### src/rtl/elastic_pipe_pkg.sv
// Shared types and width defaults for the elastic pipeline register.
// State encoding doubles as the occupancy count (EMPTY=0, ONE=1, FULL=2).
package elastic_pipe_pkg;

    typedef enum logic [1:0] {
        EMPTY = 2'b00,
        ONE   = 2'b01,
        FULL  = 2'b10
    } state_e;

    localparam int DATA_W_DFLT = 32;
    localparam int IDX_W_DFLT  = 6;

endpackage

### src/rtl/sat_counter.sv
// 32-bit saturating up-counter with synchronous clear.
// Ports: clk, clr_i (sync clear, wins), inc_i (count enable), cnt_o (value).
module sat_counter (
    input  logic        clk,
    input  logic        clr_i,
    input  logic        inc_i,
    output logic [31:0] cnt_o
);

    logic [31:0] cnt_q;
    logic [31:0] cnt_d;

    always_comb begin
        cnt_d = cnt_q;
        if (clr_i) begin
            cnt_d = '0;
        end else if (inc_i && (cnt_q != 32'hFFFF_FFFF)) begin
            cnt_d = cnt_q + 32'd1;
        end
    end

    always_ff @(posedge clk) begin
        cnt_q <= cnt_d;
    end

    assign cnt_o = cnt_q;

endmodule

### src/rtl/elastic_pipeline_register.sv
// Two-entry elastic (skid) pipeline register with flush; in_ready is registered-state only.
// Ports: clk, reset (sync, active-high), flush, in_valid/in_ready/in_data/in_idx,
// out_valid/out_ready/out_data/out_idx, occ (0..2).
// Macro ELASTIC_PIPE_STALL_CNT_EN adds stall_cnt: saturating count of out_valid & !out_ready cycles.
module elastic_pipeline_register
    import elastic_pipe_pkg::*;
#(
    parameter int DATA_W = DATA_W_DFLT,
    parameter int IDX_W  = IDX_W_DFLT
) (
    input  logic              clk,
    input  logic              reset,
    input  logic              flush,
    input  logic              in_valid,
    output logic              in_ready,
    input  logic [DATA_W-1:0] in_data,
    input  logic [IDX_W-1:0]  in_idx,
    output logic              out_valid,
    input  logic              out_ready,
    output logic [DATA_W-1:0] out_data,
    output logic [IDX_W-1:0]  out_idx,
    output logic [1:0]        occ
`ifdef ELASTIC_PIPE_STALL_CNT_EN
    ,
    output logic [31:0]       stall_cnt
`endif
);

    state_e            state_q, state_d;
    logic [DATA_W-1:0] main_data_q, main_data_d;
    logic [IDX_W-1:0]  main_idx_q, main_idx_d;
    logic [DATA_W-1:0] skid_data_q, skid_data_d;
    logic [IDX_W-1:0]  skid_idx_q, skid_idx_d;

    logic in_fire;
    logic out_fire;

    assign in_ready  = (state_q != FULL) && !reset;
    assign out_valid = (state_q != EMPTY);
    assign out_data  = main_data_q;
    assign out_idx   = main_idx_q;
    assign occ       = state_q;

    assign in_fire  = in_valid && in_ready;
    assign out_fire = out_valid && out_ready;

    always_comb begin
        state_d     = state_q;
        main_data_d = main_data_q;
        main_idx_d  = main_idx_q;
        skid_data_d = skid_data_q;
        skid_idx_d  = skid_idx_q;

        unique case (state_q)
            EMPTY: begin
                if (in_fire) begin
                    state_d     = ONE;
                    main_data_d = in_data;
                    main_idx_d  = in_idx;
                end
            end
            ONE: begin
                case ({in_fire, out_fire})
                    2'b10: begin
                        state_d     = FULL;
                        skid_data_d = in_data;
                        skid_idx_d  = in_idx;
                    end
                    2'b11: begin
                        main_data_d = in_data;
                        main_idx_d  = in_idx;
                    end
                    2'b01: state_d = EMPTY;
                    default: ;
                endcase
            end
            FULL: begin
                if (out_fire) begin
                    state_d     = ONE;
                    main_data_d = skid_data_q;
                    main_idx_d  = skid_idx_q;
                end
            end
            default: state_d = EMPTY;
        endcase

        // Flush drops occupancy only; payload registers keep their contents.
        if (flush) begin
            state_d     = EMPTY;
            main_data_d = main_data_q;
            main_idx_d  = main_idx_q;
            skid_data_d = skid_data_q;
            skid_idx_d  = skid_idx_q;
        end
    end

    always_ff @(posedge clk) begin
        if (reset) begin
            state_q     <= EMPTY;
            main_data_q <= '0;
            main_idx_q  <= '0;
            skid_data_q <= '0;
            skid_idx_q  <= '0;
        end else begin
            state_q     <= state_d;
            main_data_q <= main_data_d;
            main_idx_q  <= main_idx_d;
            skid_data_q <= skid_data_d;
            skid_idx_q  <= skid_idx_d;
        end
    end

`ifdef ELASTIC_PIPE_STALL_CNT_EN
    // A flushed cycle is not a stall: the presented entry is being discarded.
    logic stall_inc;
    assign stall_inc = out_valid && !out_ready && !flush;

    sat_counter u_stall_cnt (
        .clk   (clk),
        .clr_i (reset),
        .inc_i (stall_inc),
        .cnt_o (stall_cnt)
    );
`endif

endmodule

### config.mk
export PLATFORM = ihp-sg13g2
export DESIGN_NAME = elastic_pipeline_register
export DESIGN_NICKNAME = d
export VERILOG_FILES = /design/src/rtl/elastic_pipe_pkg.sv /design/src/rtl/sat_counter.sv /design/src/rtl/elastic_pipeline_register.sv
export SDC_FILE = /design/constraint.sdc
export NUM_CORES = 1
export LEC_CHECK = 0
export ABC_AREA = 1
export BUFFER_PORTS_ARGS = -buffer_cell sg13g2_buf_2
export CAP_MARGIN = 30
export CORE_UTILIZATION = 50
export DETAILED_ROUTE_END_ITERATION = 8
export HOLD_SLACK_MARGIN = 0.12
export PLACE_DENSITY = 0.78
export SLEW_MARGIN = 20
export SYNTH_ARGS = -nofsm -noshare
export SYNTH_HDL_FRONTEND = slang
export SYNTH_HIERARCHICAL = 1
export SYNTH_SLANG_ARGS = --single-unit
### constraint.sdc
create_clock -name clk -period 1.3 [get_ports clk]
set_clock_uncertainty 0.2 [all_clocks]
set_input_delay 0.195 -clock clk [delete_from_list [all_inputs] [get_ports clk]]
set_output_delay 0.195 -clock clk [all_outputs]
set_load 0.005 [all_outputs]
Word-level counts from Yosys, hierarchy flattened. Index checks and enable logic that the tools add are counted.

Flip-flop bits (word level): 78. Word-level logic and storage cells: 39. Input bits: 43.

Reductions and logical operators: 11. Equal/unequal tests: 10. Bitwise gates (word level): 1. Muxes and demuxes: 12.

Operators by type and width (number): 32-bit 2-to-1 mux (3); 32-bit one-hot mux with 3 select lines (1); 6-bit 2-to-1 mux (3); 6-bit one-hot mux with 3 select lines (1); 2-bit == test, second input constant (3); 2-bit inequality test, second input constant (3); 2-bit one-hot mux with 3 select lines (1); 3-bit AND reduction (2); 5-bit AND reduction (1); 2-bit by 1-bit == test with 1-bit output, second input constant (2); 2-bit 2-to-1 mux (2); 2-bit one-hot mux with 2 select lines (1); 1-bit logical AND (3); 3-bit by 2-bit inequality test with 1-bit output, second input constant (1); 3-bit nonzero test (1); 2-bit logical NOT (1); 2-bit by 1-bit inequality test with 1-bit output, second input constant (1); 2-bit nonzero test (1); 2-bit OR reduction (1); 1-bit logical NOT (1); 1-bit NOT (1).

Depth between registers and ports, before layout. Gate-level depths: netlist (run 1).

Word-level depth: 6. Depth in mapped cells: 10.

Worst setup path after synthesis (run 1). OpenSTA, ideal clock, no wires.

Path type: register -> register. Start: register state_q[0], in the netlist occ[0]. End: register skid_data_q[29]. Stages on the path, launching flop included: 11. Slack: -0.048 ns. Arrival: 1.025 ns. Period minus slack after synthesis: 1.348 ns. Required time: 0.977 ns. Cells stage by stage: dfrbpq_1 > inv_2 > nand2_1 > buf_2 > nand3_1 > a21oi_1 > nand2_2 > buf_4 > buf_4 > o21ai_1 > a21oi_1.

Word-level cells in the longest chain between the ends: 5. Elaborated cells on any way between the ends: 8. Classes of those cells: eq/ne: 3; reduce/logical: 5.

Ends and longest elaborated chain: start: declaration (RTL line elastic_pipeline_register.sv:29) `state_e state_q, state_d;`; start signal: assignment (RTL line elastic_pipeline_register.sv:105) `state_q <= state_d;`; 2-bit inequality test (RTL line elastic_pipeline_register.sv:38) `assign in_ready = (state_q != FULL) && !reset;`; 1-bit logical AND (RTL line elastic_pipeline_register.sv:38); 1-bit logical AND (RTL line elastic_pipeline_register.sv:44) `assign in_fire = in_valid && in_ready;`; 2-bit == test (RTL line elastic_pipeline_register.sv:63) `case ({in_fire, out_fire})`; 3-bit AND reduction (no source line) *; end signal: assignment (RTL line elastic_pipeline_register.sv:108) `skid_data_q <= skid_data_d;`; end: declaration (RTL line elastic_pipeline_register.sv:32) `logic [DATA_W-1:0] skid_data_q, skid_data_d;`.

Mark *: on every way between the ends. The rest lies on a longest branch, timed or not. A chain may end at the register's enable or synchronous reset.

Worst setup path in the final report (run 1).
Start: register state_q[0], in the netlist occ[0]. End: register skid_data_q[30].

Same word-level chain as after synthesis.

==> results.md, run 1 <==
* Ports at between 80 and 90
* Syn. warnings at 3
* Max Slew Vio Count at 0
* Final Setup Violations at 51
* Pin count of the biggest net entering global routing at 17
* Dpl hpwl at 11200 um
* Power Total at roughly 5700 uW
* Gr ovfl total at 0
* RSZ-0062 raised after global routing: yes
* Inst Count DP at 692
* CP required at 1.31 ns
* Root Driver: buf_4
* Critical Path End Type: register
* Logic pwr share at between 10% and 20%
* Nets at around 830
* Clk slew on worst S/H paths at about 0.03 ns
* DIE WIDTH at 155 um
* Final wirelength at about 16000 um
* CTS Buf Count at 17
* Switching portion of total power at roughly 16%
* Minimum hold slack at about 0.12 ns
* Via count at roughly 4000
* Num tapcells at 0
* CTS H-tree depth at 4
* First-pass GRT wire length at approximately 26000 um
* Sequential area share after synthesis at between 50% and 60%
* Max-fanout violation count at 1
* Layout area overhead at 53.1%
* Worst endpoint data arrival time at roughly 1.4 ns
* Crit Path Class: register to register
* Chip height at roughly 150 um
* Row count at 31
* Non-Filler Instances at around 800
* Die area at ~0.024 mm2
* Core footprint at 0.0140 mm2
* Clock Power Share at slightly below 30%
* Post-layout min period at around 1.4 ns
* Netlist Area Pre-Place at between 0.007 and 0.008 mm2
* Slew Limit Headroom at 92.4%
* Initial core utilization at around half
* Vias in the first global route at 4095
* Critical path fanouts, max at 8
* Seq pwr share at between 50% and 60%
* Max-Cap Viols at 0
* Worst-Skew Late Latency at roughly 0.33 ns
* Static leakage at 0.285 uW
* Final Hold Fails at 0
* Peak VDD IR at 7.51 mV
* CTS tree: done
* DRC viols at 0
* First drt pass iteration count at 5
* Worst Tran Pin Value at 0.191 ns
* Int Pwr at 4760 uW
* Post-route ant nets at 0
* Setup WS post-layout at -0.0810 ns
* Diode count at 0
* Distinct cells, synth at 18
* Violated checks: max-fanout violations, negative setup slack
* Share of cells above drive strength 1 at about 20%
* Period utilisation layout at 106%
* Hold Path Class: register to register
* Pwr/cell area at 518 mW/mm2
* RePlAce Congestion at between 0.4 and 0.5
* P_sw at between 900 and 1000 uW
* Mapped Cells at a little under 500
* DR vias/cell at slightly above 5
* Outcome: finished, violations left
* Yosys reg bits at 78
* Clock Tree Buf Depth at 2
* GRT Util Overall at under 10%
* Critical Path Source Type: register
* PortBufs at 84
* # clock sinks at roughly 80
* Drt wl/cell at between 15 and 20 um
* Average size of a mapped cell at between 10 and 15 um2
* Max Freq at around 720 MHz
* Initial antenna violation count at 0
* Number of DRC markers in iteration 0 at roughly 330
==> placed cells by master, fill, tap and decap left out, types with 2 or more instances in the layout <==
| cell | instances |
|---|---|
| nor2_1 | 42 |
| nand2b_1 | 38 |
| buf_1 | 61 |
| a21oi_1 | 76 |
| nor2b_2 | 5 |
| dlygate4sd3_1 | 74 |
| nand2_2 | 3 |
| nor2b_1 | 34 |
| nand2_1 | 40 |
| inv_1 | 43 |
| tiehi | 78 |
| buf_8 | 30 |
| o21ai_1 | 39 |
| buf_4 | 13 |
| nand3_1 | 40 |
| a21oi_2 | 5 |
| dfrbpq_1 | 76 |
| dfrbpq_2 | 2 |
| buf_2 | 98 |
==> cell usage after synthesis <==
library cell / instances / share of area [%]
nor2_1: 43 / 4.3
buf_2: 8 / 1.0
nor2b_1: 39 / 4.9
inv_1: 42 / 3.2
tiehi: 1 / 0.10
nand3_1: 40 / 5.1
o21ai_1: 39 / 4.9
dfrbpq_1: 78 / 53
a21oi_2: 1 / 0.20
buf_1: 25 / 2.5
nor3_1: 1 / 0.13
inv_2: 1 / 0.10
nor4_1: 1 / 0.15
nand2_2: 1 / 0.15
a21oi_1: 80 / 10
nand2_1: 42 / 4.2
nand2b_1: 38 / 4.8
buf_4: 4 / 0.81
==> power groups by stage <==
stage	combinational, uW	sequential, uW	clock, uW
after floorplan	279	3420	0
after detailed placement	477	3420	0
after global placement	467	3410	0
after CTS	577	3380	1730
after global routing	678	3390	1830
final	618	3380	1690
==> state kept, by name, indices dropped and copies added (netlist names) <==
signal,flops
out_data,32
skid_data_q,32
out_idx,6
skid_idx_q,6
occ,2
==> critical path, stage by stage, from the launching register on <==
cell and delay [ns]:
dfrbpq_2 0.20, inv_4 0.03, nand2_2 0.04, nand3_1 0.10
buf_2 0.12, a21oi_2 0.07, nand2_2 0.08, buf_8 0.11
buf_4 0.10, o21ai_1 0.12, a21oi_1 0.07
==> logic make-up after synthesis <==
logic type	share of synthesized area, %
and+or+nand+nor	23.8
AOI/OAI and AO/OA	15.2
buffers and inverters	7.63
DFF	53.2
other	0.101
==> worst paths after layout <==
check                    end     startpoint  depth (start not counted)  slack [ns]
min reg2reg    skid_idx_q[2]  skid_idx_q[2]                          2        0.12
max          skid_data_q[30]         occ[0]                         10       -0.08
min            skid_idx_q[2]  skid_idx_q[2]                          2        0.12
max reg2reg  skid_data_q[30]         occ[0]                         10       -0.08
==> layout make-up <==
type / instances / area, um2
Sequential cell: 78 / 3820
Fill cell: 562 / 3020
Timing Repair Buffer: 247 / 3000
Multi-Input combinational cell: 325 / 2860
Tie cell: 78 / 566
Clock buffer: 30 / 486
Inverter: 43 / 241
Clock inverter: 2 / 10.9
==> stage by stage <==
stage          util [%]  TNS (ns)  worst slack (ns)  area, um2
6_report           78.5     -2.81           -0.0810      11000
5_1_grt            78.5     -7.92            -0.165      11000
4_1_cts            77.0   -0.0452           -0.0157      10800
3_5_place_dp       64.5     -5.14            -0.126       9030
3_3_place_gp       64.5     -2.91           -0.0799       9030
2_1_floorplan         -    -0.740           -0.0272       7870
==> timing repair <==
action                                  CTS  global route
cloned                                    0             0
hold buffers                             74             0
endpoints found under the setup margin   68            77
endpoints found under the hold margin    78             0
resized for setup                         9            26
pin swaps                                 2            12
setup buffers                             2             5
==> routing by layer <==
| layer | up-vias | routed length (um) | track usage, % |
|---|---|---|---|
| Metal1 | 2171 | - | - |
| Metal2 | 1766 | 9080 | 26.3 |
| Metal3 | 177 | 5860 | 12.2 |
| Metal4 | 0 | 1090 | 0.495 |
| Metal5 | - | 0 | 0 |
Power figures use the tool's default switching activity.
==> run 2, diff against run 1 <==
==> constraint.sdc (replaced) <==
create_clock -name clk -period 1.3 [get_ports clk]
set_clock_uncertainty 0.2 [all_clocks]
set_input_delay 0.065 -clock clk [delete_from_list [all_inputs] [get_ports clk]]
set_output_delay 0.065 -clock clk [all_outputs]
set_load 0.005 [all_outputs]
==> run 2 against run 1 <==
Net effect: the run still ends with max-fanout violations, negative setup slack unresolved; die area did not move; core utilization grew 4.0 points; first-iteration DRC count increased by 3.1%; sequential share of layout area fell by 1.7 points; via count increased by 4.1%; count of clock-buffer cells in the layout stayed put; cell count rose by 3.2%; power rose by 1.8%; critical endpoint is now out_idx[5]; largest power group unchanged; highest routed layer unchanged.
==> results.md, run 2 (synthesized netlist as in run 1, its figures left out) <==
* Critical Path Source Type: register
* Row count at 31
* Die area at approximately 0.024 mm2
* Post-layout min period at about 1.4 ns
* Peak VDD IR at ~10 mV
* Hold Path Class: register to register
* Critical path fanouts, max at 7
* Violated checks: max-fanout violations, negative setup slack
* Critical R2R Capture: out_idx[5]
* Critical Path End Type: register
* Max Slew Vio Count at 0
* PortBufs at 84
* Max-fanout violation count at 1
* Commonest non-fill, non-tap cell in the layout: dlygate4sd3_1
* Pin count of the biggest net entering global routing at 17
* Vias in the first global route at around 4300
* Most frequent cells in the layout: dlygate4sd3_1, buf_2, a21oi_1, tiehi, dfrbpq_1
* Max-Cap Viols at 0
* Root Driver: buf_4
* FF-to-FF Start: occ[0]
* GRT Util Overall at 9.78%
* Setup WS post-layout at -0.0907 ns
* Ports at 85
* Via count at around 4300
* Crit Path Class: register to register
* Max Freq at 719 MHz
* Post-route ant nets at 0
* Placed Area at roughly 0.0089 mm2
* Dpl hpwl at approximately 11000 um
* Slew Limit Headroom at between 90 and 100%
* Number of DRC markers in iteration 0 at approximately 340
* Layout area overhead at 61.0%
* WL Metal2 at between 9000 and 10000 um
* Nets at 859
* Worst endpoint data arrival time at 1.39 ns
* DR vias/cell at about 5.2
* Initial antenna violation count at 0
* Inst Count DP at roughly 700
* # clock sinks at 78
* First drt pass iteration count at 4
* Pwr/cell area at 501 mW/mm2
* CP Launch Point: occ[0]
* First-pass GRT wire length at 27100 um
* CTS tree: done
* Clock Tree Buf Depth at 2
* Num tapcells at 0
* Period utilisation layout at 107%
* CP required at between 1 and 1.5 ns
* Final wirelength at roughly 17000 um
* DRC viols at 0
* Worst Tran Pin Value at 0.193 ns
* Chip height at roughly 150 um
* CTS Buf Count at 17
* Post-route cell area at 0.0116 mm2
* Diode count at 0
* Post-placement worst setup slack at -0.0863 ns
* Outcome: finished, violations left
* RSZ-0062 raised after global routing: yes
* Final Hold Fails at 0
* Share of cells above drive strength 1 at 21.1%
* Gr ovfl total at 0
* Drt wl/cell at 20.7 um
* Worst-Skew Late Latency at around 0.34 ns
* CP endpoint: out_idx[5]
* RePlAce Congestion at 0.491
* Worst r2r path cells at 9
* Final Setup Violations at 72
* Static leakage at 0.265 uW
* Metal3 WL at 6290 um
* Clk slew on worst S/H paths at roughly 0.030 ns
* CTS H-tree depth at 4
* Setup Total Neg Slack at -2.97 ns
* Non-Filler Instances at around 830
* R2R Setup Slk at -0.09 ns
* Core footprint at 0.0140 mm2
* Metal4 WL at around 910 um
* WHS Path Cells at 2
* DIE WIDTH at 155 um
* Initial core utilization at 51.3%
## run 2: metrics by stage
step	utilization, %	hold WS [ns]	total power [uW]
final	82.5	0.118	5790
after global routing	82.5	0.121	5990
after CTS	79.9	0.120	5730
after detailed placement	63.8	0.0178	3880
after global placement	63.8	0.0144	3870
after floorplan	-	-0.0771	3690
## run 2: final cells by class
class / count / area, um2
tie cells: 78 / 566
clock buffers: 30 / 486
repair buffers: 273 / 3540
clock inverters: 2 / 10.9
inverters: 43 / 241
multi-input cells: 325 / 2890
fillers: 507 / 2450
flip-flops and latches: 78 / 3820
## run 2: timing repair
action	4_1_cts	5_1_grt
cloned	0	0
endpoints found under the setup margin	56	79
resized for setup	14	41
pin swaps	5	5
endpoints found under the hold margin	78	3
setup buffers	4	6
hold buffers	101	3
## run 2: critical path, cell delays in order (launching register included)
cell and delay, ns:
dfrbpq_2 0.20, buf_2 0.10, nor2_2 0.05, buf_1 0.08
a21oi_2 0.13, nand2_2 0.12, buf_8 0.11, buf_16 0.08
nand2b_1 0.05, nor2b_1 0.14
## run 2: power by group
part           switching [uW]  total (uW)  internal (uW)
logic                     276         681            405
registers                25.4        3380           3360
clock network             682        1730           1040
total                     983        5790           4810
## run 2: routing by layer
| metal | vias to the layer above | part of all wire (%) | GRT usage [%] |
|---|---|---|---|
| Metal2 | 1923 | 58 | 27.7 |
| Metal1 | 2222 | - | - |
| Metal3 | 137 | 37 | 12.8 |
| Metal4 | 0 | 5.3 | 0.457 |
| Metal5 | - | 0 | 0 |
## run 2: how the worst min path moves through the flow
stage                         from              end
finish              skid_data_q[9]   skid_data_q[9]
floorplan                    flush           occ[0]
global route            in_data[9]   skid_data_q[9]
detailed placement           reset           occ[0]
global placement             reset           occ[0]
CTS                    in_data[29]  skid_data_q[29]
==> run 3, diff against run 2 <==
Settings changed: PLACE_DENSITY 0.78 to not set, PLACE_DENSITY_LB_ADDON set to 0.3.
==> run 3 against run 2 <==
Net effect: the run ends with negative hold slack, max-fanout violations, negative setup slack unresolved; sequential cell count unchanged; power increased by 0.62%; combinational power increased by 3%; critical path depth decreased by 1; sequential power about the same; critical endpoint is now out_data[25].
==> results.md, run 3 (synthesized netlist as in run 1, its figures left out) <==
* WL Metal2 at between 10000 and 15000 um
* First drt pass iteration count at 5
* Final Hold Fails at 2
* RePlAce Congestion at roughly 0.49
* Critical Path Source Type: register
* CTS tree: done
* Placed Area at a little under 0.009 mm2
* Final Setup Violations at 69
* Row count at 31
* Clk slew on worst S/H paths at around 0.040 ns
* # clock sinks at 78
* PortBufs at 84
* Final wirelength at 20000 um
* Metal3 WL at roughly 7500 um
* Critical Path End Type: register
* Max-Cap Viols at 0
* Layout area overhead at 59.5%
* GRT Util Overall at around a tenth
* Crit Path Class: register to register
* Crit-path cells: a21oi_2, nand3_1, a21oi_2, buf_2, buf_2, nand3_1, nand2_1, nor2b_2
* Setup Total Neg Slack at -3.04 ns
* Top sig layer: Metal5
* Vias in the first global route at between 4000 and 5000
* Metal4 WL at approximately 1900 um
* Die area at roughly 0.024 mm2
* Number of DRC markers in iteration 0 at roughly 420
* Root Driver: buf_4
* DRC viols at 0
* Outcome: finished, violations left
* Worst Tran Pin Value at roughly 0.19 ns
* First-pass GRT wire length at ~29000 um
* Max-fanout violation count at 1
* CP required at about 1.3 ns
* Slew Limit Headroom at ~92%
* Worst-Skew Late Latency at approximately 0.34 ns
* Max Freq at 709 MHz
* Initial antenna violation count at 0
* Pwr/cell area at around 510 mW/mm2
* Post-route ant nets at 0
* Minimum hold slack at -0.299 ns
* Post-route cell area at approximately 0.011 mm2
* Violated checks: negative hold slack, max-fanout violations, negative setup slack
* Share of cells above drive strength 1 at 22.3%
* Dpl hpwl at about 11000 um
* DIE WIDTH at approximately 150 um
* Pin count of the biggest net entering global routing at 17
* Chip height at 155 um
* Diode count at 0
* Hold Path Class: input pin to register
* Power Total at 5830 uW
* Ports at 85
* CTS H-tree depth at 4
* Worst stage delay on the critical path at between 0.2 and 0.25 ns
* Max Slew Vio Count at 0
* Clock Tree Buf Depth at 2
* Critical path fanouts, max at 8
* RSZ-0062 raised after global routing: yes
* Worst path slowest cell: dfrbpq_2
* Static leakage at 0.278 uW
* Period utilisation layout at 108%
* DR vias/cell at approximately 5.6
* Drt wl/cell at 24.6 um
* Gr ovfl total at 0
* Initial core utilization at between 50% and 60%
* Core footprint at roughly 0.014 mm2
* Most frequent cells in the layout: buf_2, dlygate4sd3_1, tiehi
* Commonest non-fill, non-tap cell in the layout: buf_2
* Setup WS post-layout at -0.110 ns
* Via count at between 4000 and 5000
* Nets at around 840
* Num tapcells at 0
* Peak VDD IR at between 6 and 7 mV
* Post-placement worst setup slack at -0.0936 ns
* Worst endpoint data arrival time at roughly 1.4 ns
* CTS Buf Count at 17
* Post-layout min period at ~1.4 ns
## run 3: changes by cell type in the layout (fill, tap and decap cells not counted), moves of 3 or more
| cell | delta |
|---|---|
| buf_1 | -14 |
| buf_2 | +6 |
| buf_4 | -3 |
| dlygate4sd3_1 | -8 |
| nor2b_1 | +5 |
| nor2b_2 | -5 |
## run 3: per-stage QoR
stage / std cells / util (%)
2_1_floorplan: 561 / -
3_3_place_gp: 675 / 63.2
3_5_place_dp: 675 / 63.2
4_1_cts: 805 / 79.1
5_1_grt: 813 / 81.7
6_report: 813 / 81.7
## run 3: worst max-delay path: cells and delay by family, from the launching register on
kind                   cells  cell delay [ns]
AOI/OAI and AO/OA          2             0.23
DFF                        1             0.22
and+or+nand+nor            4             0.35
buffers and inverters      2             0.29
## run 3: worst paths after layout
path | start | endpoint | slack [ns] | cells after the start
min reg2reg | skid_data_q[28] | skid_data_q[28] | 0.10 | 2
max | occ[1] | out_data[25] | -0.11 | 8
max reg2reg | occ[1] | out_data[25] | -0.11 | 8
min | reset | occ[0] | -0.30 | 2
## run 3: power breakdown
group / internal (uW) / switching [uW] / total [uW]
logic: 403 / 297 / 700
clock network: 1040 / 698 / 1740
registers: 3360 / 27.2 / 3390
## run 3: area by class of cell
cell class | count | area (um2)
tie cells | 78 | 566
inverters | 43 | 241
clock buffers | 30 | 486
multi-input cells | 325 | 2890
repair buffers | 257 | 3430
clock inverters | 2 | 10.9
fillers | 481 | 2560
flip-flops and latches | 78 | 3820
## run 3: layer usage
layer   up-vias  global-route usage, %
Metal2     2058                   28.9
Metal3      277                   14.5
Metal1     2196                      -
Metal4        7                   1.01
Metal5        -                      0
## run 3: timing repair
action | in CTS | in global routing
pin swaps | 5 | 6
hold buffers | 94 | 3
gates resized for setup | 28 | 40
hold endpoints to repair | 78 | 7
setup endpoints to repair | 73 | 77
setup buffers | 6 | 7
